This run uses the ASAP7 PDK with modified .lib files. The gates' delay, capacitance and power values were changed, so the results differ from those of the original ASAP7. The other PDK files (.lef, .gds, wire RC) are unchanged.

File: config.mk
export PLATFORM = asap7
export DESIGN_NAME = write_back_merge_unit
export DESIGN_NICKNAME = d
export VERILOG_FILES = /design/src/rtl/write_back_merge_unit.sv
export SDC_FILE = /design/constraint.sdc
export NUM_CORES = 1
export LEC_CHECK = 0
export ABC_AREA = 1
export BUFFER_PORTS_ARGS = -buffer_cell BUFx4_ASAP7_75t_R
export CAP_MARGIN = 0
export CORE_MARGIN = 0.75
export CORE_UTILIZATION = 54
export CORNER = TC
export CTS_CLUSTER_SIZE = 30
export DETAILED_ROUTE_END_ITERATION = 8
export HOLD_SLACK_MARGIN = 15.0
export PLACE_DENSITY_LB_ADDON = 0.05
export RECOVER_POWER = 100
export SLEW_MARGIN = 40
export SYNTH_ARGS = -nofsm -noshare
export SYNTH_HDL_FRONTEND = slang
export SYNTH_SLANG_ARGS = --single-unit
export TC_NLDM_LIB_FILES = /design/modified/asap7sc7p5t_AO_RVT_TT_nldm_211120.lib /design/modified/asap7sc7p5t_INVBUF_RVT_TT_nldm_220122.lib /design/modified/asap7sc7p5t_OA_RVT_TT_nldm_211120.lib /design/modified/asap7sc7p5t_SIMPLE_RVT_TT_nldm_211120.lib /design/modified/asap7sc7p5t_SEQ_RVT_TT_nldm_220123.lib
File: constraint.sdc
# times in ps, capacitances in fF
create_clock -name clk_i -period 590 [get_ports clk_i]
set_input_delay 59 -clock clk_i [delete_from_list [all_inputs] [get_ports clk_i]]
set_output_delay 59 -clock clk_i [all_outputs]
set_load 0.5 [all_outputs]
File: src/rtl/write_back_merge_unit.sv
// Write-back merge: late load returns and the in-order pipe channel share one register-file port.
// Optional forwarding lookup into the retire queue is compiled in when WB_FORWARD_EN is defined.
package write_back_merge_unit_pkg;
    typedef enum logic [1:0] {
        FROM_ALU    = 2'd0,
        FROM_MEMORY = 2'd1
    } reg_file_data_source;

    typedef logic reg_file_write_sig;
endpackage

module write_back_merge_unit
    import write_back_merge_unit_pkg::*;
#(
    parameter int unsigned WORD       = 32,
    parameter int unsigned ADDR_WIDTH = 4,
    parameter int unsigned DEPTH      = 4
) (
    input  logic                          clk_i,
    input  logic                          rst_n_i,
    input  logic                          pipe_valid_i,
    output logic                          pipe_ready_o,
    input  reg_file_data_source           pipe_src_i,
    input  reg_file_write_sig             pipe_write_en_i,
    input  logic [ADDR_WIDTH-1:0]         pipe_dest_addr_i,
    input  logic [WORD-1:0]               pipe_alu_result_i,
    input  logic [WORD-1:0]               pipe_mem_data_i,
    input  logic                          ld_valid_i,
    input  logic [ADDR_WIDTH-1:0]         ld_dest_addr_i,
    input  logic [WORD-1:0]               ld_data_i,
    input  logic [ADDR_WIDTH-1:0]         lookup_addr_i,
    output logic                          lookup_hit_o,
    output logic [WORD-1:0]               lookup_data_o,
    output reg_file_write_sig             reg_file_write_en_o,
    output logic [ADDR_WIDTH-1:0]         reg_dest_addr_o,
    output logic [WORD-1:0]               reg_data_o,
    output logic [$clog2(DEPTH):0]        pending_count_o
);

    localparam int unsigned PW = $clog2(DEPTH);
    localparam int unsigned CW = PW + 1;

    logic [CW-1:0]         count_q, count_d;
    logic [PW-1:0]         rd_ptr_q, rd_ptr_d;
    logic [PW-1:0]         wr_ptr_q, wr_ptr_d;
    logic [ADDR_WIDTH-1:0] ent_addr_q [DEPTH];
    logic [WORD-1:0]       ent_data_q [DEPTH];

    logic                  wr_en_q, wr_en_d;
    logic [ADDR_WIDTH-1:0] wr_addr_q, wr_addr_d;
    logic [WORD-1:0]       wr_data_q, wr_data_d;

    logic                  pipe_fire;
    logic                  pipe_wr;
    logic [WORD-1:0]       pipe_data;
    logic                  queue_empty;
    logic                  push;
    logic                  pop;

    assign queue_empty  = (count_q == '0);
    assign pipe_ready_o = (count_q < CW'(DEPTH));
    assign pipe_fire    = pipe_valid_i & pipe_ready_o;
    assign pipe_wr      = pipe_fire & pipe_write_en_i;

    // Result select; unknown source encodings write zero.
    always_comb begin
        pipe_data = '0;
        case (pipe_src_i)
            FROM_ALU:    pipe_data = pipe_alu_result_i;
            FROM_MEMORY: pipe_data = pipe_mem_data_i;
            default:     pipe_data = '0;
        endcase
    end

    // Port arbitration: load return, then queue head, then pipe bypass.
    always_comb begin
        wr_en_d   = 1'b0;
        wr_addr_d = wr_addr_q;
        wr_data_d = wr_data_q;
        pop       = 1'b0;
        push      = 1'b0;
        if (ld_valid_i) begin
            wr_en_d   = 1'b1;
            wr_addr_d = ld_dest_addr_i;
            wr_data_d = ld_data_i;
            push      = pipe_wr;
        end else if (!queue_empty) begin
            wr_en_d   = 1'b1;
            wr_addr_d = ent_addr_q[rd_ptr_q];
            wr_data_d = ent_data_q[rd_ptr_q];
            pop       = 1'b1;
            push      = pipe_wr;
        end else if (pipe_wr) begin
            wr_en_d   = 1'b1;
            wr_addr_d = pipe_dest_addr_i;
            wr_data_d = pipe_data;
        end
    end

    always_comb begin
        rd_ptr_d = pop  ? rd_ptr_q + PW'(1) : rd_ptr_q;
        wr_ptr_d = push ? wr_ptr_q + PW'(1) : wr_ptr_q;
        count_d  = count_q + CW'(push) - CW'(pop);
    end

    always_ff @(posedge clk_i or negedge rst_n_i) begin
        if (!rst_n_i) begin
            count_q   <= '0;
            rd_ptr_q  <= '0;
            wr_ptr_q  <= '0;
            wr_en_q   <= 1'b0;
            wr_addr_q <= '0;
            wr_data_q <= '0;
        end else begin
            count_q   <= count_d;
            rd_ptr_q  <= rd_ptr_d;
            wr_ptr_q  <= wr_ptr_d;
            wr_en_q   <= wr_en_d;
            wr_addr_q <= wr_addr_d;
            wr_data_q <= wr_data_d;
        end
    end

    // Entry storage needs no reset: only slots below count are ever read.
    always_ff @(posedge clk_i) begin
        if (push) begin
            ent_addr_q[wr_ptr_q] <= pipe_dest_addr_i;
            ent_data_q[wr_ptr_q] <= pipe_data;
        end
    end

`ifdef WB_FORWARD_EN
    // Scan oldest to youngest so the last match wins.
    always_comb begin
        logic [PW-1:0] idx;
        lookup_hit_o  = 1'b0;
        lookup_data_o = '0;
        idx           = '0;
        for (int k = 0; k < int'(DEPTH); k++) begin
            idx = rd_ptr_q + PW'(k);
            if ((CW'(k) < count_q) && (ent_addr_q[idx] == lookup_addr_i)) begin
                lookup_hit_o  = 1'b1;
                lookup_data_o = ent_data_q[idx];
            end
        end
    end
`else
    logic unused_lookup;
    assign unused_lookup = ^lookup_addr_i;
    assign lookup_hit_o  = 1'b0;
    assign lookup_data_o = '0;
`endif

    assign reg_file_write_en_o = wr_en_q;
    assign reg_dest_addr_o     = wr_addr_q;
    assign reg_data_o          = wr_data_q;
    assign pending_count_o     = count_q;

endmodule

File: asap7_excerpts/config.mk
# From asap7/config.mk (excerpt)
# A value set with ?= is a default, which the design's own settings replace.
export DONT_USE_CELLS          = *x1p*_ASAP7* *xp*_ASAP7*
export DONT_USE_CELLS          += SDF* ICG*
export PLACE_DENSITY ?= 0.60
export MIN_ROUTING_LAYER       ?= M2
export MIN_CLK_ROUTING_LAYER   ?= M4
export MAX_ROUTING_LAYER       ?= M7
File: asap7_excerpts/tech.lef
# From asap7/lef/asap7_tech_1x_201209.lef (excerpt)
LAYER M2
  TYPE ROUTING ;
  DIRECTION HORIZONTAL ;
  WIDTH 0.018 ;
  PITCH 0.045 0.036 ;
END M2
LAYER M3
  TYPE ROUTING ;
  DIRECTION VERTICAL ;
  PITCH 0.036 ;
  WIDTH 0.018 ;
END M3
LAYER M4
  TYPE ROUTING ;
  DIRECTION HORIZONTAL ;
  PITCH 0.048 ;
  WIDTH 0.024 ;
END M4
LAYER M5
  TYPE ROUTING ;
  DIRECTION VERTICAL ;
  PITCH 0.048 ;
  WIDTH 0.024 ;
END M5
LAYER M6
  TYPE ROUTING ;
  DIRECTION HORIZONTAL ;
  PITCH 0.064 ;
  WIDTH 0.032 ;
END M6
LAYER M7
  TYPE ROUTING ;
  DIRECTION VERTICAL ;
  PITCH 0.064 ;
  WIDTH 0.032 ;
  TYPE ROUTING ;
  DIRECTION VERTICAL ;
END M7
# From asap7/lef/asap7sc7p5t_28_R_1x_220121a.lef (excerpt)
SITE asap7sc7p5t
  CLASS CORE ;
  SIZE 0.054 BY 0.270 ;
END asap7sc7p5t
File: asap7_excerpts/setRC.tcl
# From asap7/setRC.tcl (excerpt)
# Resistance in kohm and capacitance in fF, per um of wire. Final timing uses extracted values instead.
set_layer_rc -layer M2 -resistance 4.62311E-02 -capacitance 1.84542E-01
set_layer_rc -layer M3 -resistance 3.63251E-02 -capacitance 1.53955E-01
set_layer_rc -layer M4 -resistance 2.03083E-02 -capacitance 1.89434E-01
set_layer_rc -layer M5 -resistance 1.93005E-02 -capacitance 1.71593E-01
set_layer_rc -layer M6 -resistance 1.18619E-02 -capacitance 1.76146E-01
set_layer_rc -layer M7 -resistance 1.25311E-02 -capacitance 1.47030E-01
set_wire_rc -signal -resistance 3.23151E-02 -capacitance 1.73323E-01
set_wire_rc -clock -resistance 5.13971E-02 -capacitance 1.44549E-01
File: asap7_excerpts/modified/cells.lib
/* Modified .lib (not the original ASAP7 values) */
/* Excerpt of the modified library that the flow read. Cells: for some kinds of gate, the type with
   the most total area after synthesis of run 1. It also covers part of the worst setup path after
   synthesis of run 1. Delay tables are given for some arcs of that path, cut to the rows and
   columns near its slews and loads. Where several tables fit an arc's edges, the slowest sets its
   delay; tables that set no delay on this path are left out. Further tables are examples, with
   their first few index points only. All files have the units and conditions of the first. Other
   cells, attributes and tables are omitted. */
/* /design/modified/asap7sc7p5t_AO_RVT_TT_nldm_211120.lib (modified) */
library (asap7sc7p5t_AO_RVT_TT_nldm_211120) {
  delay_model : table_lookup;
  capacitive_load_unit (1,ff);
  leakage_power_unit : "1pW";
  time_unit : "1ps";
  voltage_unit : "1V";
  nom_voltage : 0.7;
  lu_table_template (delay_template_7x7_x1) {
    variable_1 : input_net_transition;
    variable_2 : total_output_net_capacitance;
  }
  power_lut_template (power_template_7x7_x1) {
    variable_1 : input_transition_time;
    variable_2 : total_output_net_capacitance;
  }
  cell (AOI21x1_ASAP7_75t_R) {
    area : 0.11664;
    leakage_power () {
      value : 85.0625;
    }
    pin (Y) {
      direction : output;
      function : "(!A1 * !B) + (!A2 * !B)";
      timing () {
        related_pin : "A2";
        timing_sense : negative_unate;
        timing_type : combinational;
        cell_rise (delay_template_7x7_x1) {
          index_1 ("5, 10, 20, 40, 80");
          index_2 ("0.36, 0.72, 1.44, 2.88");
          values ( \
            "12.6073, 14.6624, 18.708, 26.7183", \
            "14.5931, 16.6233, 20.7188, 28.7383", \
            "17.8308, 20.1863, 24.5527, 32.6286", \
            "22.4142, 25.2773, 30.5392, 39.8095", \
            "28.6636, 32.4927, 39.0623, 50.6884" \
          );
        }
      }
      internal_power () {
        related_pin : "B";
        when : "(!A1 * !A2)";
        rise_power (power_template_7x7_x1) {
          index_1 ("5, 10, 20");
          index_2 ("0.36, 0.72");
          values ( \
            "0.25112, 0.255028", \
            "0.245433, 0.250293", \
            "0.245174, 0.245113" \
          );
        }
      }
    }
    pin (A1) {
      direction : input;
      capacitance : 0.934517;
      rise_capacitance : 0.923017;
      fall_capacitance : 0.934517;
    }
    pin (A2) {
      direction : input;
      capacitance : 0.809163;
      rise_capacitance : 0.809163;
      fall_capacitance : 0.808471;
    }
    pin (B) {
      direction : input;
      capacitance : 0.952871;
      rise_capacitance : 0.952871;
      fall_capacitance : 0.951216;
    }
  }
}
/* /design/modified/asap7sc7p5t_INVBUF_RVT_TT_nldm_220122.lib (modified) */
library (asap7sc7p5t_INVBUF_RVT_TT_nldm_211120) {
  lu_table_template (delay_template_7x7_x1) {
    variable_1 : input_net_transition;
    variable_2 : total_output_net_capacitance;
  }
  cell (BUFx2_ASAP7_75t_R) {
    area : 0.0729;
    leakage_power () {
      value : 62.756;
    }
    pin (Y) {
      direction : output;
      function : "A";
      timing () {
        related_pin : "A";
        timing_sense : positive_unate;
        timing_type : combinational;
        cell_rise (delay_template_7x7_x1) {
          index_1 ("10, 20, 40");
          index_2 ("2.88, 5.76, 11.52, 23.04");
          values ( \
            "30.6682, 39.1656, 55.046, 86.5511", \
            "35.2107, 43.5184, 59.3951, 90.9653", \
            "42.8352, 51.2296, 67.1741, 98.6634" \
          );
        }
      }
    }
    pin (A) {
      direction : input;
      capacitance : 0.357967;
      rise_capacitance : 0.357967;
      fall_capacitance : 0.357934;
    }
  }
  cell (INVx1_ASAP7_75t_R) {
    area : 0.04374;
    leakage_power () {
      value : 36.3227;
    }
    pin (Y) {
      direction : output;
      function : "!A";
      timing () {
        related_pin : "A";
        timing_sense : negative_unate;
        timing_type : combinational;
        cell_fall (delay_template_7x7_x1) {
          index_1 ("20, 40, 80");
          index_2 ("1.44, 2.88");
          values ( \
            "19.1252, 26.3144", \
            "25.4863, 35.154", \
            "33.9166, 47.4711" \
          );
        }
      }
    }
    pin (A) {
      direction : input;
      capacitance : 0.564134;
      rise_capacitance : 0.564134;
      fall_capacitance : 0.563879;
    }
  }
}
/* /design/modified/asap7sc7p5t_OA_RVT_TT_nldm_211120.lib (modified) */
library (asap7sc7p5t_OA_RVT_TT_nldm_211120) {
  lu_table_template (delay_template_7x7_x1) {
    variable_1 : input_net_transition;
    variable_2 : total_output_net_capacitance;
  }
  cell (OAI21x1_ASAP7_75t_R) {
    area : 0.11664;
    leakage_power () {
      value : 126.077;
    }
    pin (Y) {
      direction : output;
      function : "(!A1 * !A2) + (!B)";
      timing () {
        related_pin : "A1";
        timing_sense : negative_unate;
        timing_type : combinational;
        cell_rise (delay_template_7x7_x1) {
          index_1 ("5, 10");
          index_2 ("0.72, 1.44, 2.88");
          values ( \
            "18.1836, 23.1993, 33.1535", \
            "20.8535, 25.9195, 35.9366" \
          );
        }
      }
    }
    pin (A1) {
      direction : input;
      capacitance : 0.845424;
      rise_capacitance : 0.845424;
      fall_capacitance : 0.833758;
    }
    pin (A2) {
      direction : input;
      capacitance : 0.723898;
      rise_capacitance : 0.723898;
      fall_capacitance : 0.723841;
    }
    pin (B) {
      direction : input;
      capacitance : 0.950524;
      rise_capacitance : 0.948898;
      fall_capacitance : 0.950524;
    }
  }
}
/* /design/modified/asap7sc7p5t_SIMPLE_RVT_TT_nldm_211120.lib (modified) */
library (asap7sc7p5t_SIMPLE_RVT_TT_nldm_211120) {
  lu_table_template (delay_template_7x7_x1) {
    variable_1 : input_net_transition;
    variable_2 : total_output_net_capacitance;
  }
  power_lut_template (power_template_7x7_x1) {
    variable_1 : input_transition_time;
    variable_2 : total_output_net_capacitance;
  }
  cell (AND2x2_ASAP7_75t_R) {
    area : 0.08748;
    pin (Y) {
      direction : output;
      function : "(A * B)";
      timing () {
        related_pin : "B";
        timing_sense : positive_unate;
        timing_type : combinational;
        cell_fall (delay_template_7x7_x1) {
          index_1 ("20, 40, 80");
          index_2 ("1.44, 2.88");
          values ( \
            "35.5838, 40.0973", \
            "45.0156, 49.6857", \
            "58.3001, 63.2754" \
          );
        }
      }
    }
    pin (A) {
      direction : input;
      capacitance : 0.473659;
      rise_capacitance : 0.473659;
      fall_capacitance : 0.460701;
    }
    pin (B) {
      direction : input;
      capacitance : 0.515796;
      rise_capacitance : 0.515504;
      fall_capacitance : 0.515796;
    }
  }
  cell (AND3x1_ASAP7_75t_R) {
    area : 0.08748;
    leakage_power () {
      value : 43.3268;
    }
    pin (Y) {
      direction : output;
      function : "(A * B * C)";
    }
    pin (A) {
      direction : input;
      capacitance : 0.57796;
      rise_capacitance : 0.57732;
      fall_capacitance : 0.57796;
    }
    pin (B) {
      direction : input;
      capacitance : 0.541955;
      rise_capacitance : 0.541955;
      fall_capacitance : 0.530279;
    }
    pin (C) {
      direction : input;
      capacitance : 0.541244;
      rise_capacitance : 0.541244;
      fall_capacitance : 0.528491;
    }
  }
  cell (FAx1_ASAP7_75t_R) {
    area : 0.20412;
    leakage_power () {
      value : 118.826;
    }
    pin (CON) {
      direction : output;
      function : "(!A * !B) + (!A * !CI) + (!B * !CI)";
    }
    pin (SN) {
      direction : output;
      function : "(A * B * !CI) + (A * !B * CI) + (!A * B * CI) + (!A * !B * !CI)";
    }
    pin (A) {
      direction : input;
      capacitance : 1.84523;
      rise_capacitance : 1.84152;
      fall_capacitance : 1.84523;
    }
    pin (B) {
      direction : input;
      capacitance : 2.01668;
      rise_capacitance : 2.01582;
      fall_capacitance : 2.01668;
    }
    pin (CI) {
      direction : input;
      capacitance : 1.5094;
      rise_capacitance : 1.50722;
      fall_capacitance : 1.5094;
    }
  }
  cell (MAJx2_ASAP7_75t_R) {
    area : 0.13122;
    pin (Y) {
      direction : output;
      function : "(A * B) + (A * C) + (B * C)";
      timing () {
        related_pin : "B";
        timing_sense : positive_unate;
        timing_type : combinational;
        when : "(!A * C)";
        cell_rise (delay_template_7x7_x1) {
          index_1 ("20, 40, 80, 160");
          index_2 ("1.44, 2.88");
          values ( \
            "44.9105, 50.6884", \
            "54.0256, 59.6784", \
            "66.499, 72.4416", \
            "83.9148, 90.1032" \
          );
        }
      }
    }
    pin (A) {
      direction : input;
      capacitance : 0.603594;
      rise_capacitance : 0.603227;
      fall_capacitance : 0.603594;
    }
    pin (B) {
      direction : input;
      capacitance : 1.13899;
      rise_capacitance : 1.12996;
      fall_capacitance : 1.13899;
    }
    pin (C) {
      direction : input;
      capacitance : 0.9686;
      rise_capacitance : 0.9686;
      fall_capacitance : 0.96776;
    }
  }
  cell (NAND2x1_ASAP7_75t_R) {
    area : 0.08748;
    leakage_power () {
      value : 48.3548;
    }
    pin (Y) {
      direction : output;
      function : "(!A) + (!B)";
      timing () {
        related_pin : "B";
        timing_sense : negative_unate;
        timing_type : combinational;
        cell_fall (delay_template_7x7_x1) {
          index_1 ("40, 80, 160");
          index_2 ("1.44, 2.88, 5.76");
          values ( \
            "31.2635, 42.8591, 60.5962", \
            "39.5676, 55.5377, 79.6445", \
            "49.2481, 71.1606, 104.17" \
          );
        }
      }
    }
    pin (A) {
      direction : input;
      capacitance : 0.792146;
      rise_capacitance : 0.792146;
      fall_capacitance : 0.763177;
    }
    pin (B) {
      direction : input;
      capacitance : 0.792265;
      rise_capacitance : 0.791074;
      fall_capacitance : 0.792265;
    }
  }
  cell (NOR2x1_ASAP7_75t_R) {
    area : 0.08748;
    leakage_power () {
      value : 63.1884;
    }
    pin (Y) {
      direction : output;
      function : "(!A * !B)";
      timing () {
        related_pin : "A";
        timing_sense : negative_unate;
        timing_type : combinational;
        cell_rise (delay_template_7x7_x1) {
          index_1 ("5, 10, 20");
          index_2 ("0.72, 1.44");
          values ( \
            "14.7189, 19.1684", \
            "17.1035, 21.5881", \
            "20.8895, 25.8797" \
          );
        }
      }
      internal_power () {
        related_pin : "B";
        rise_power (power_template_7x7_x1) {
          index_1 ("5, 10");
          index_2 ("0.72, 1.44");
          values ( \
            "0.177903, 0.18139", \
            "0.172263, 0.177628" \
          );
        }
      }
    }
    pin (A) {
      direction : input;
      capacitance : 0.710966;
      rise_capacitance : 0.684258;
      fall_capacitance : 0.710966;
    }
    pin (B) {
      direction : input;
      capacitance : 0.722198;
      rise_capacitance : 0.722198;
      fall_capacitance : 0.720444;
    }
  }
  cell (OR2x2_ASAP7_75t_R) {
    area : 0.08748;
    leakage_power () {
      value : 78.0967;
    }
    pin (Y) {
      direction : output;
      function : "(A) + (B)";
      timing () {
        related_pin : "A";
        timing_sense : positive_unate;
        timing_type : combinational;
        cell_rise (delay_template_7x7_x1) {
          index_1 ("5, 10, 20");
          index_2 ("1.44, 2.88, 5.76");
          values ( \
            "18.6901, 22.0981, 28.1946", \
            "20.4722, 23.8963, 29.9956", \
            "23.8738, 27.2537, 33.3505" \
          );
        }
      }
    }
    pin (A) {
      direction : input;
      capacitance : 0.445911;
      rise_capacitance : 0.436003;
      fall_capacitance : 0.445911;
    }
    pin (B) {
      direction : input;
      capacitance : 0.458272;
      rise_capacitance : 0.458272;
      fall_capacitance : 0.457212;
    }
  }
  cell (TIEHIx1_ASAP7_75t_R) {
    area : 0.04374;
    leakage_power () {
      value : 0.701466;
    }
    pin (H) {
      direction : output;
      function : "1";
    }
  }
  cell (XOR2x2_ASAP7_75t_R) {
    area : 0.16038;
    leakage_power () {
      value : 165.114;
    }
    pin (Y) {
      direction : output;
      function : "(A * !B) + (!A * B)";
      timing () {
        related_pin : "A";
        timing_sense : positive_unate;
        timing_type : combinational;
        when : "!B";
        cell_rise (delay_template_7x7_x1) {
          index_1 ("5, 10, 20");
          index_2 ("1.44, 2.88");
          values ( \
            "39.6434, 46.3667", \
            "41.7194, 48.4382", \
            "45.5688, 52.2562" \
          );
        }
      }
    }
    pin (A) {
      direction : input;
      capacitance : 0.764295;
      rise_capacitance : 0.696492;
      fall_capacitance : 0.764295;
    }
    pin (B) {
      direction : input;
      capacitance : 0.806786;
      rise_capacitance : 0.806786;
      fall_capacitance : 0.8004;
    }
  }
}
/* /design/modified/asap7sc7p5t_SEQ_RVT_TT_nldm_220123.lib (modified) */
library (asap7sc7p5t_SEQ_RVT_TT_nldm_220123) {
  lu_table_template (delay_template_7x7) {
    variable_1 : input_net_transition;
    variable_2 : total_output_net_capacitance;
  }
  power_lut_template (passive_power_template_7x1) {
    variable_1 : input_transition_time;
  }
  cell (DFFASRHQNx1_ASAP7_75t_R) {
    area : 0.37908;
    pin (QN) {
      direction : output;
      function : "IQN";
      timing () {
        related_pin : "CLK";
        timing_sense : non_unate;
        timing_type : rising_edge;
        cell_fall (delay_template_7x7) {
          index_1 ("5, 10");
          index_2 ("2.88, 5.76");
          values ( \
            "88.7253, 106.452", \
            "91.0079, 108.734" \
          );
        }
      }
    }
    pin (CLK) {
      direction : input;
      capacitance : 0.462899;
      rise_capacitance : 0.462899;
      fall_capacitance : 0.461096;
    }
    pin (D) {
      direction : input;
      capacitance : 0.561679;
      rise_capacitance : 0.561679;
      fall_capacitance : 0.558755;
    }
    pin (RESETN) {
      direction : input;
      capacitance : 0.73979;
      rise_capacitance : 0.73979;
      fall_capacitance : 0.737324;
    }
    pin (SETN) {
      direction : input;
      capacitance : 1.07945;
      rise_capacitance : 1.07724;
      fall_capacitance : 1.07945;
    }
    ff (IQN,IQNN) {
      clear : "!SETN";
      clocked_on : "CLK";
      next_state : "!D";
      preset : "!RESETN";
    }
  }
  cell (DFFHQNx1_ASAP7_75t_R) {
    area : 0.2916;
    leakage_power () {
      value : 165.411;
    }
    pin (QN) {
      direction : output;
      function : "IQN";
    }
    pin (CLK) {
      direction : input;
      capacitance : 0.474736;
      rise_capacitance : 0.474467;
      fall_capacitance : 0.474736;
      internal_power () {
        when : "(!D * !QN)";
        fall_power (passive_power_template_7x1) {
          index_1 ("5, 10, 20");
          values ( \
            "0.614006, 0.610333, 0.604021" \
          );
        }
      }
    }
    pin (D) {
      direction : input;
      capacitance : 0.558822;
      rise_capacitance : 0.558822;
      fall_capacitance : 0.555706;
    }
    ff (IQN,IQNN) {
      clocked_on : "CLK";
      next_state : "!D";
    }
  }
}
# results with the modified .lib
# == Use of the excerpt's cells after synthesis of run 1 ==
# synth_cell_usage
lib_cell,n,total_area_um2
DFFHQNx1,144,41.990
AOI21x1,272,31.726
NOR2x1,265,23.182
DFFASRHQNx1,44,16.680
OR2x2,95,8.311
BUFx2,107,7.800
INVx1,175,7.654
OAI21x1,50,5.832
AND3x1,37,3.237
NAND2x1,35,3.062
AND2x2,21,1.837
XOR2x2,3,0.481
FAx1,1,0.204
MAJx2,1,0.131
TIEHIx1,1,0.044
other types (17),114,13.224
all cells,1365,165.396

# == Cell delays on the worst setup path before layout of run 1 ==
# No wires, ideal clock.
# synth_path_start
path_kind,flip-flop to flip-flop
launch_clock_arrival_ps,0.0
# synth_path_arcs
lib_cell,pins,edge_in_out,in_slew_ps,load_fF,arc_delay_ps
DFFASRHQNx1,CLK to QN,rise to fall,0.0,5.03,99.6
AND2x2,B to Y,fall to fall,68.4,0.81,52.3
AOI21x1,A2 to Y,fall to rise,14.9,0.36,16.2
BUFx2,A to Y,rise to rise,20.8,6.07,44.7
NAND2x1,B to Y,rise to fall,41.8,1.95,35.8
AOI21x1,A2 to Y,fall to rise,42.5,1.25,29.6
INVx1,A to Y,rise to fall,33.7,1.51,23.9
FAx1,CI to CON,fall to rise,26.1,1.13,44.1
MAJx2,B to Y,rise to rise,69.0,0.56,59.5
# synth_capture
t_arrival_ps,405.7
t_required_ps,557.3
setup_slack_ps,151.6

# results with the modified .lib
==> results of run 1 <==
[layout make-up]
type / count / area, µm² / share of cell area
tie: 77 / 3.368 / 0.01777
sequential: 188 / 58.67 / 0.3096
inverter: 178 / 7.917 / 0.04178
multi-input combinational: 863 / 88.27 / 0.4658
tap: 128 / 3.732 / 0.01970
timing repair buffer: 201 / 21.37 / 0.1128
clock inverter: 14 / 2.493 / 0.01316
clock buffer: 18 / 3.689 / 0.01946
[where the power goes]
| group | leakage, nW | switching (mW) | total [mW] | internal [mW] |
|---|---|---|---|---|
| clock network | 3.82 | 0.150 | 0.272 | 0.122 |
| logic | 60.8 | 0.497 | 0.908 | 0.411 |
| registers | 29.3 | 0.101 | 0.865 | 0.764 |
| total | 93.9 | 0.747 | 2.04 | 1.30 |
[registers in the layout, summed over array words and instances, names as in the netlist]
signal,count
rd_ptr_q,2
reg_file_write_en_o,1
ent_addr_q,16
pending_count_o,3
reg_dest_addr_o,4
reg_data_o,32
wr_ptr_q,2
ent_data_q,128
[cells by family after synthesis]
logic type	Yosys count	share of synthesized area
adder cells (fa/ha/maj)	2	0.002028
AO/OA/AOI/OAI	372	0.2599
buffers and inverters	312	0.1099
AND/OR/NAND/NOR	485	0.2690
other	2	0.0005289
flip-flops	188	0.3547
XOR/XNOR	4	0.003879
[worst min-delay path by stage]
| stage | from | to | slack, ps | cells after the start |
|---|---|---|---|---|
| after detailed placement | ent_data_q[2][24] | ent_data_q[2][24] | 71 | 1 |
| after CTS | pipe_dest_addr_i[0] | ent_addr_q[2][0] | 17 | 4 |
| after global placement | ent_data_q[2][24] | ent_data_q[2][24] | 70 | 1 |
| after global routing | pipe_dest_addr_i[1] | ent_addr_q[0][1] | 16 | 4 |
| final | pipe_dest_addr_i[1] | ent_addr_q[0][1] | 22 | 4 |
| after floorplan | rst_n_i | pending_count_o[0] | 31 | 0 |
[layer usage]
layer | up-vias | global-route usage | share of wire
M1 | 4493 | - | -
M6 | 0 | 0 | 0
M7 | - | 0 | 0
M2 | 6130 | 0.2849 | 0.42
M5 | 0 | 0.02105 | 0.017
M3 | 546 | 0.2188 | 0.46
M4 | 64 | 0.02728 | 0.093
[placed cells by master, fill, tap and decap left out, types with 7 or more instances in the layout]
master                   instances
AND2x2_ASAP7_75t_R              21
AND3x1_ASAP7_75t_R              37
AO21x1_ASAP7_75t_R              32
AOI21x1_ASAP7_75t_R            272
AOI22x1_ASAP7_75t_R             18
BUFx10_ASAP7_75t_R              16
BUFx2_ASAP7_75t_R               23
BUFx4_ASAP7_75t_R              152
BUFx6f_ASAP7_75t_R              25
DFFASRHQNx1_ASAP7_75t_R         44
DFFHQNx1_ASAP7_75t_R           144
INVx1_ASAP7_75t_R              173
NAND2x1_ASAP7_75t_R             35
NOR2x1_ASAP7_75t_R             266
NOR3x1_ASAP7_75t_R              19
OAI21x1_ASAP7_75t_R             50
OR2x2_ASAP7_75t_R               95
OR3x1_ASAP7_75t_R                7
TIEHIx1_ASAP7_75t_R             44
TIELOx1_ASAP7_75t_R             33
[worst min-delay path: stages]
cell,delay [ps]
BUFx2_ASAP7_75t_R,20
BUFx4_ASAP7_75t_R,39
NOR2x1_ASAP7_75t_R,20
AOI21x1_ASAP7_75t_R,13
[through the flow]
stage / total power, mW / worst slack [ps] / instance area, µm² / std cells
finish: 2.044 / 56.32 / 189.5 / 1667
global route: 2.137 / 35.63 / 189.5 / 1667
CTS: 2.045 / 87.96 / 189.4 / 1664
detailed placement: 1.784 / 100.8 / 181.8 / 1614
global placement: 1.774 / 107.4 / 181.5 / 1612
floorplan: 1.614 / 151.6 / 168.7 / 1440
==> run metrics, run 1 <==
routed wire length=3256 µm; Worst Reg2Reg Path Length in Cells=6; status=completed; Max Cap Violations=0; global-route wire length before repair=5292 µm; Gate Count Post-Synth=1,365; Pleak=93.93 nW; flop and latch count out of synthesis=188; CP Depth=6; reg2reg start=pending_count_o[2]; register-to-register setup slack=56 ps; class of the most critical setup path=flip-flop to flip-flop; relative area change from synthesis to final layout=14.58%; critical path launch point type=flip-flop; Starting DRT DRC Count=104; TritonCTS clock tree=built; clock transition at the register clock pins on the worst setup and hold paths after CTS=26 ps; classification of the worst-slack hold path=input port to flip-flop; post-route DRC violation count=0; Die ar.=361.0 µm²; number of antenna-violating nets in the routed design=0; Diodes inserted=0; slew at the pin closest to its max-slew limit=309.2 ps; kind of capture point of the worst setup path=flip-flop; normalized max-slew margin=0.03373; portion of the clock cycle consumed by the worst path in the final layout=0.9045; count leader, synth=AOI21x1_ASAP7_75t_R; fraction of final layout cells with drive strength greater than 1=0.2352; vertical die dimension=19.00 µm; Final Slew Violations=0; initial core utilization=0.5488; number of warnings issued by yosys=1; placement row count=64; Critical R2R Capture=ent_data_q[3][27]; number of global-route vias before repair=10,597; part of the Yosys area used for sequential elements=0.3547; HPWL Detailed=2161 µm; clock tree root driver cell=BUFx4_ASAP7_75t_R; H-tree depth=4; routed vias=11,233; overall routing resource usage=0.1131; wire length per cell after detailed routing=1.953 µm; total gr overflow=0; Hold Worst Slack=21.56 ps; total clock buffers created by CTS=17; Max Root-Sink Buffers=2; synthesized area divided by synthesized cell count=0.1212 µm²; wire length on M2=1382 µm; highest net fanout along the worst path=26; category of cells accounting for the largest share of critical-path delay=simple AND/OR/NAND/NOR gates; RSZ-0062 raised after global routing=false; Data arrival, critical path=632 ps; Yosys cell types=32; share of flip-flops with an asynchronous set or reset after synthesis=0.2340; Fin. Hold Viols=0; Critical Path Start=pending_count_o[2]; number of search-and-repair iterations in the first detailed-routing pass=3; ordered cell list for the critical path=NAND3x2, BUFx6f, NOR3x1, BUFx2, AOI21x1, NOR2x1; cell types with the highest counts after synthesis=AOI21x1_ASAP7_75t_R (272), NOR2x1_ASAP7_75t_R (265), INVx1_ASAP7_75t_R (175); worst-skew pair later-pin latency=112 ps; Placeable Area=301.4 µm²; Layout Skew=7.828 ps; Critical Path RT=689 ps; nets=1,642; utilization after layout=0.6288; Total Neg Setup Slack=0 ps; capture point of the critical path=ent_data_q[3][27]; number of buffers inserted by post-CTS setup repair=0; clock sink count=188; area of the mapped netlist=165.4 µm²; power density cells=10,790 nW/µm²; biggest area contributors in the synthesized netlist=DFFHQNx1_ASAP7_75t_R (25%), AOI21x1_ASAP7_75t_R (19%), NOR2x1_ASAP7_75t_R (14%), DFFASRHQNx1_ASAP7_75t_R (10%), OR2x2_ASAP7_75t_R (5.0%); achievable clock frequency=1874 MHz; routed via count divided by cell count=6.738; VDD IR max=0.003244 V; Critical Path Slowest Stage Cell=DFFASRHQNx1_ASAP7_75t_R; placer's final routability congestion estimate=0.5459; post-layout min period=533.7 ps; library cell with the largest summed area after synthesis=DFFHQNx1_ASAP7_75t_R; highest cell delay on the worst timing path=113 ps; top cell type's share of synthesized area=0.2539; Post-CTS Hold Buffers=18; final number of setup-violating endpoints=0; count of input and output buffers=151; Die Wd=19.00 µm; count of buffer and inverter cells on the critical path=2; M4 WL=304 µm; maximum number of pins on one net before global-route repair=96; Top FF cell, synth=DFFHQNx1_ASAP7_75t_R; number of fill cells in the layout=1,770; Detail Route M3 WL=1513 µm; count of boundary I/O pins=189
(Power assumes the default switching activity.)
==> run 2: changes to the inputs <==
PLACE_DENSITY_LB_ADDON = 0.2   (was 0.05)
REMOVE_ABC_BUFFERS = 1   (was unset)
# results with the modified .lib
==> run 2 against run 1 <==
Against the previous run:
- die area stayed put
- register-to-register slack worse by 14 ps
- wire length decreased by 2.2%
- global-route usage decreased by 0.40 points
- utilization barely moved
- first-iteration DRC count is 50% higher
- clock skew down 0.83 ps
- sequential power barely moved
- flip-flop and latch count is the same
- combinational power fell by 0.6%
==> run metrics, run 2 (synthesis gave the netlist of run 1 again) <==
status=completed (unchanged); number of fill cells in the layout=1,721 (was 1,770); post-route DRC violation count=0 (unchanged); Int Power=1.312 mW (was 1.297 mW); Placeable Area=301.4 µm² (unchanged); fraction of power consumed by the clock network=0.143 (was 0.133); relative area change from synthesis to final layout=14.51% (was 14.58%); Die ar.=361.0 µm² (unchanged); placer's final routability congestion estimate=0.5279 (was 0.5459); H-tree depth=4 (unchanged); Fin. Hold Viols=0 (unchanged); switching component of the power=0.7486 mW (was 0.7472 mW); Pleak=94.16 nW (was 93.93 nW); post-layout min period=547.5 ps (was 533.7 ps); fraction of final layout cells with drive strength greater than 1=0.2324 (was 0.2352); classification of the worst-slack hold path=input port to flip-flop (unchanged); Critical Path Slowest Stage Cell=DFFASRHQNx1_ASAP7_75t_R (unchanged); total clock buffers created by CTS=17 (unchanged); achievable clock frequency=1827 MHz (was 1874 MHz); Total Neg Setup Slack=0 ps (unchanged); wire length on M2=1285 µm (was 1382 µm); routed wire length=3184 µm (was 3256 µm); number of search-and-repair iterations in the first detailed-routing pass=3 (unchanged); final number of setup-violating endpoints=0 (unchanged); total power of the final layout=2.061 mW (was 2.044 mW); utilization after layout=0.6284 (was 0.6288); Data arrival, critical path=633 ps (was 632 ps); Max Cap Violations=0 (unchanged); ordered cell list for the critical path=NAND3x2, BUFx6f, OR3x1, BUFx2, NOR2x1, AOI21x1 (was NAND3x2, BUFx6f, NOR3x1, BUFx2, AOI21x1, NOR2x1); placement row count=64 (unchanged); routed vias=11,278 (was 11,233); largest reg by FF count=ent_data_q (unchanged); most common cell after layout, fill and taps aside=AOI21x1_ASAP7_75t_R (unchanged); count of boundary I/O pins=189 (unchanged); proportion of total power due to net switching=0.3632 (was 0.3655); kind of capture point of the worst setup path=flip-flop (unchanged); M4 WL=237 µm (was 304 µm); clock transition at the register clock pins on the worst setup and hold paths after CTS=25 ps (was 26 ps); Die Wd=19.00 µm (unchanged); Critical Path RT=676 ps (was 689 ps); routed via count divided by cell count=6.794 (was 6.738); Post-CTS Hold Buffers=14 (was 18); clock tree root driver cell=BUFx4_ASAP7_75t_R (unchanged); critical path launch point type=flip-flop (unchanged); RSZ-0062 raised after global routing=false (unchanged); worst-skew pair later-pin latency=108 ps (was 112 ps); Detail Route M3 WL=1573 µm (was 1513 µm); Hold Worst Slack=19.39 ps (was 21.56 ps); combinational group share of total power=0.438 (was 0.444); clock sink count=188 (unchanged); global-route wire length before repair=5139 µm (was 5292 µm); slew at the pin closest to its max-slew limit=308.8 ps (was 309.2 ps); Final Slew Violations=0 (unchanged); vertical die dimension=19.00 µm (unchanged); class of the most critical setup path=flip-flop to flip-flop (unchanged); number of global-route vias before repair=10,680 (was 10,597); portion of the clock cycle consumed by the worst path in the final layout=0.9279 (was 0.9045); power density cells=10,880 nW/µm² (was 10,790 nW/µm²); Max Root-Sink Buffers=2 (unchanged); total gr overflow=0 (unchanged); highest cell delay on the worst timing path=109 ps (was 113 ps); count of input and output buffers=151 (unchanged); number of buffers inserted by post-CTS setup repair=0 (unchanged); most frequent cells in the layout=AOI21x1_ASAP7_75t_R (272), NOR2x1_ASAP7_75t_R (265), INVx1_ASAP7_75t_R (171) (was AOI21x1_ASAP7_75t_R (272), NOR2x1_ASAP7_75t_R (266), INVx1_ASAP7_75t_R (173)); TritonCTS clock tree=built (unchanged); max reg flops=128 (unchanged); normalized max-slew margin=0.03510 (was 0.03373); HPWL Detailed=2096 µm (was 2161 µm); nets=1,635 (was 1,642); overall routing resource usage=0.1091 (was 0.1131); Layout Skew=6.994 ps (was 7.828 ps); Diodes inserted=0 (unchanged); Starting DRT DRC Count=156 (was 104); number of antenna-violating nets in the routed design=0 (unchanged); wire length per cell after detailed routing=1.918 µm (was 1.953 µm); initial core utilization=0.5488 (unchanged); share of total power in sequential cells=0.420 (was 0.423); maximum number of pins on one net before global-route repair=96 (unchanged); VDD IR max=0.005566 V (was 0.003244 V); highest net fanout along the worst path=47 (was 26)
## run 2: changes by cell type in the layout (fill, tap and decap cells not counted), moves of 2 or more
| cell | change |
|---|---|
| BUFx2_ASAP7_75t_R | -5 |
| INVx5_ASAP7_75t_R | -3 |
| CKINVDCx6p67_ASAP7_75t_R | +2 |
| CKINVDCx5p33_ASAP7_75t_R | -3 |
| INVx1_ASAP7_75t_R | -2 |
| BUFx6f_ASAP7_75t_R | -4 |
| INVx8_ASAP7_75t_R | +2 |
## run 2: worst max-delay path, delay by kind of cell (launching register included)
kind,cells,cell delay [ps]
compound gates,1,27
buf+inv,2,162
flops,1,109
simple gates,3,192
## run 2: power by group through the flow
stage	Combinational [mW]	Sequential, mW	Clock (mW)
6_report	0.903	0.865	0.294
5_1_grt	0.964	0.878	0.306
4_1_cts	0.899	0.867	0.296
3_5_place_dp	0.894	0.886	0
3_3_place_gp	0.884	0.883	0
2_1_floorplan	0.710	0.923	0
## run 2: layout make-up
cell class,instances,area [µm²],share of cell area
Multi-Input combinational cell,863,88.14,0.4654
Tap cell,128,3.732,0.01971
Clock buffer,20,4.214,0.02225
Sequential cell,188,58.67,0.3098
Tie cell,77,3.368,0.01778
Clock inverter,12,2.537,0.01339
Timing Repair Buffer,194,20.78,0.1097
Inverter,178,7.961,0.04203
## run 2: worst paths after layout
kind,startpoint,end,slack [ps],depth (start not counted)
min,ld_dest_addr_i[2],reg_dest_addr_o[2],19,4
min reg2reg,ent_data_q[2][24],ent_data_q[2][24],70,1
max in group asynchronous,rst_n_i,reg_data_o[8],444,4
min in group asynchronous,rst_n_i,reg_dest_addr_o[2],78,4
max,pending_count_o[2],ent_data_q[2][21],43,6
max reg2reg,pending_count_o[2],ent_data_q[2][21],43,6
## run 2: stage by stage
stage,setup WS [ps],instances,area [µm²]
floorplan,-556.4,1306,158.4
global route,27.87,1660,189.4
CTS,76.61,1658,189.5
global placement,59.80,1610,181.2
detailed placement,83.82,1612,181.7
finish,42.54,1660,189.4
## run 2: routing by layer
metal / part of all wire / track usage
M2: 0.40 / 0.2563
M3: 0.49 / 0.2281
M4: 0.074 / 0.02113
M5: 0.028 / 0.02375
M6: 0 / 0
M7: 0 / 0
==> run 3: changes to the inputs <==
CTS_BUF_LIST = BUFx2_ASAP7_75t_R   (was unset)
# results with the modified .lib
==> run 3 against run 2 <==
Against the previous run:
- first-iteration DRC count increased by 7.1%
- via count is 3.5% higher
- final cell count increased by 5.9%
- hold slack gained 7.1 ps
- non-clock buffer count increased by 98
- utilization up 1.4 points
- power shrank 4.3%
- cell area rose by 2.2%
- register-to-register slack improved by 9 ps
- clock-buffer cell count down 3
- global-route usage is 0.17 points higher
- highest routed layer unchanged
==> run metrics, run 3 (synthesis gave the netlist of run 1 again) <==
placement row count=64 (unchanged); normalized max-slew margin=0.03048 (was 0.03510); critical path launch point type=flip-flop (unchanged); number of antenna-violating nets in the routed design=0 (unchanged); wire length on M2=1289 µm (was 1285 µm); clock tree root driver cell=BUFx2_ASAP7_75t_R (was BUFx4_ASAP7_75t_R); register-to-register setup slack=52 ps (was 43 ps); hold path endpoint=reg_data_o[8] (was reg_dest_addr_o[2]); portion of the clock cycle consumed by the worst path in the final layout=0.9119 (was 0.9279); reg2reg start=pending_count_o[2] (unchanged); fraction of final layout cells with drive strength greater than 1=0.2785 (was 0.2324); routed wire length=3263 µm (was 3184 µm); Placeable Area=301.4 µm² (unchanged); final number of setup-violating endpoints=0 (unchanged); clock sink count=188 (unchanged); Critical R2R Capture=ent_data_q[0][1] (was ent_data_q[2][21]); clock transition at the register clock pins on the worst setup and hold paths after CTS=73 ps (was 25 ps); nets=1,733 (was 1,635); number of fill cells in the layout=1,734 (was 1,721); Critical Path RT=686 ps (was 676 ps); Layout Skew=15.02 ps (was 6.994 ps); Worst Reg2Reg Path Length in Cells=6 (unchanged); power density cells=10,190 nW/µm² (was 10,880 nW/µm²); RSZ-0062 raised after global routing=false (unchanged); routed via count divided by cell count=6.637 (was 6.794); number of search-and-repair iterations in the first detailed-routing pass=3 (unchanged); highest net fanout along the worst path=48 (was 47); total clock buffers created by CTS=17 (unchanged); routed vias=11,668 (was 11,278); relative area change from synthesis to final layout=17.08% (was 14.51%); Detail Route M3 WL=1638 µm (was 1573 µm); area of the multi-input gates=88.21 µm² (was 88.14 µm²); Data arrival, critical path=634 ps (was 633 ps); count of boundary I/O pins=189 (unchanged); Storage cell area=58.67 µm² (unchanged); post-place instance area=181.7 µm² (unchanged); Pleak=94.87 nW (was 94.16 nW); maximum number of pins on one net before global-route repair=96 (unchanged); class of the most critical setup path=flip-flop to flip-flop (unchanged); Hold Worst Slack=26.50 ps (was 19.39 ps); Finished Cell Area=193.7 µm² (was 189.4 µm²); H-tree depth=4 (unchanged); Final Slew Violations=0 (unchanged); post-route DRC violation count=0 (unchanged); Diodes inserted=0 (unchanged); largest reg by FF count=ent_data_q (unchanged); HPWL Detailed=2096 µm (unchanged); Starting DRT DRC Count=167 (was 156); count of input and output buffers=151 (unchanged); achievable clock frequency=1859 MHz (was 1827 MHz); TritonCTS clock tree=built (unchanged); placer's final routability congestion estimate=0.5279 (unchanged); slew at the pin closest to its max-slew limit=310.2 ps (was 308.8 ps); initial core utilization=0.5488 (unchanged); max reg flops=128 (unchanged); worst-skew pair later-pin latency=121 ps (was 108 ps); vertical die dimension=19.00 µm (unchanged); global-route wire length before repair=5229 µm (was 5139 µm); most common cell after layout, fill and taps aside=AOI21x1_ASAP7_75t_R (unchanged); most frequent cells in the layout=AOI21x1_ASAP7_75t_R (272), NOR2x1_ASAP7_75t_R (266), INVx1_ASAP7_75t_R (171) (was AOI21x1_ASAP7_75t_R (272), NOR2x1_ASAP7_75t_R (265), INVx1_ASAP7_75t_R (171)); startpoint of the most critical hold path=pipe_mem_data_i[8] (was ld_dest_addr_i[2]); status=completed (unchanged); kind of capture point of the worst setup path=flip-flop (unchanged); post-layout min period=538.0 ps (was 547.5 ps); overall routing resource usage=0.1108 (was 0.1091); Fin. Hold Viols=0 (unchanged); wire length per cell after detailed routing=1.856 µm (was 1.918 µm); number of global-route vias before repair=10,995 (was 10,680); M4 WL=247 µm (was 237 µm); Worst Hold Path Cells=6 (was 4); Die Wd=19.00 µm (unchanged); classification of the worst-slack hold path=input port to flip-flop (unchanged); Max Root-Sink Buffers=2 (unchanged); Die ar.=361.0 µm² (unchanged); VDD IR max=0.005113 V (was 0.005566 V); Max Cap Violations=0 (unchanged); total gr overflow=0 (unchanged)
==> run 3: metal layers <==
| layer | share of wire | GRT usage |
|---|---|---|
| M2 | 0.40 | 0.2572 |
| M3 | 0.50 | 0.2336 |
| M4 | 0.076 | 0.02157 |
| M5 | 0.027 | 0.02477 |
| M6 | 0 | 0 |
| M7 | 0 | 0 |
==> run 3: cell type report <==
class                           instances  share of cell area
Inverter                              178             0.04111
Timing Repair Buffer                  292              0.1432
Sequential cell                       188              0.3030
Tie cell                               77             0.01739
Clock inverter                         15             0.01415
Tap cell                              128             0.01927
Clock buffer                           17            0.006400
Multi-Input combinational cell        863              0.4555
==> run 3: worst max-delay path, stage by stage, from the launching register on <==
cell	delay [ps]
DFFASRHQNx1_ASAP7_75t_R	123
NAND3x2_ASAP7_75t_R	67
BUFx6f_ASAP7_75t_R	65
OR3x1_ASAP7_75t_R	33
BUFx3_ASAP7_75t_R	104
NOR2x1_ASAP7_75t_R	54
AOI21x1_ASAP7_75t_R	31
==> run 3: worst max path at each step <==
stage | from | to | slack, ps | cells past startpoint
CTS | pending_count_o[2] | ent_data_q[2][5] | 58 | 6
global route | pending_count_o[2] | reg_dest_addr_o[3] | 24 | 7
global placement | pipe_src_i[1] | ent_data_q[2][2] | 60 | 7
finish | pending_count_o[2] | ent_data_q[0][1] | 52 | 6
floorplan | wr_ptr_q[1] | ent_addr_q[2][0] | -556 | 6
detailed placement | pending_count_o[2] | ent_data_q[2][23] | 84 | 6
==> run 3: timing repair <==
item                                    4_1_cts  5_1_grt
setup buffers                                 0        0
endpoints found under the setup margin        0        0
hold buffers                                 89       23
hold endpoints to repair                    135       46
==> run 3: where the power goes <==
part	switching (mW)	internal, mW	total (mW)	leakage [nW]
clock network	0.149	0.0461	0.195	2.10
logic	0.498	0.417	0.915	63.5
registers	0.101	0.762	0.863	29.3
==> run 3: through the flow <==
step | util | total power [mW] | setup WS (ps) | TNS [ps] | std cells
after global placement | 0.6012 | 1.767 | 59.80 | 0 | 1610
after CTS | 0.6377 | 1.975 | 58.35 | 0 | 1733
after global routing | 0.6425 | 2.061 | 23.87 | 0 | 1758
after detailed placement | 0.6027 | 1.780 | 83.82 | 0 | 1612
final | 0.6425 | 1.973 | 52.00 | 0 | 1758
after floorplan | - | 1.634 | -556.4 | -60005 | 1306
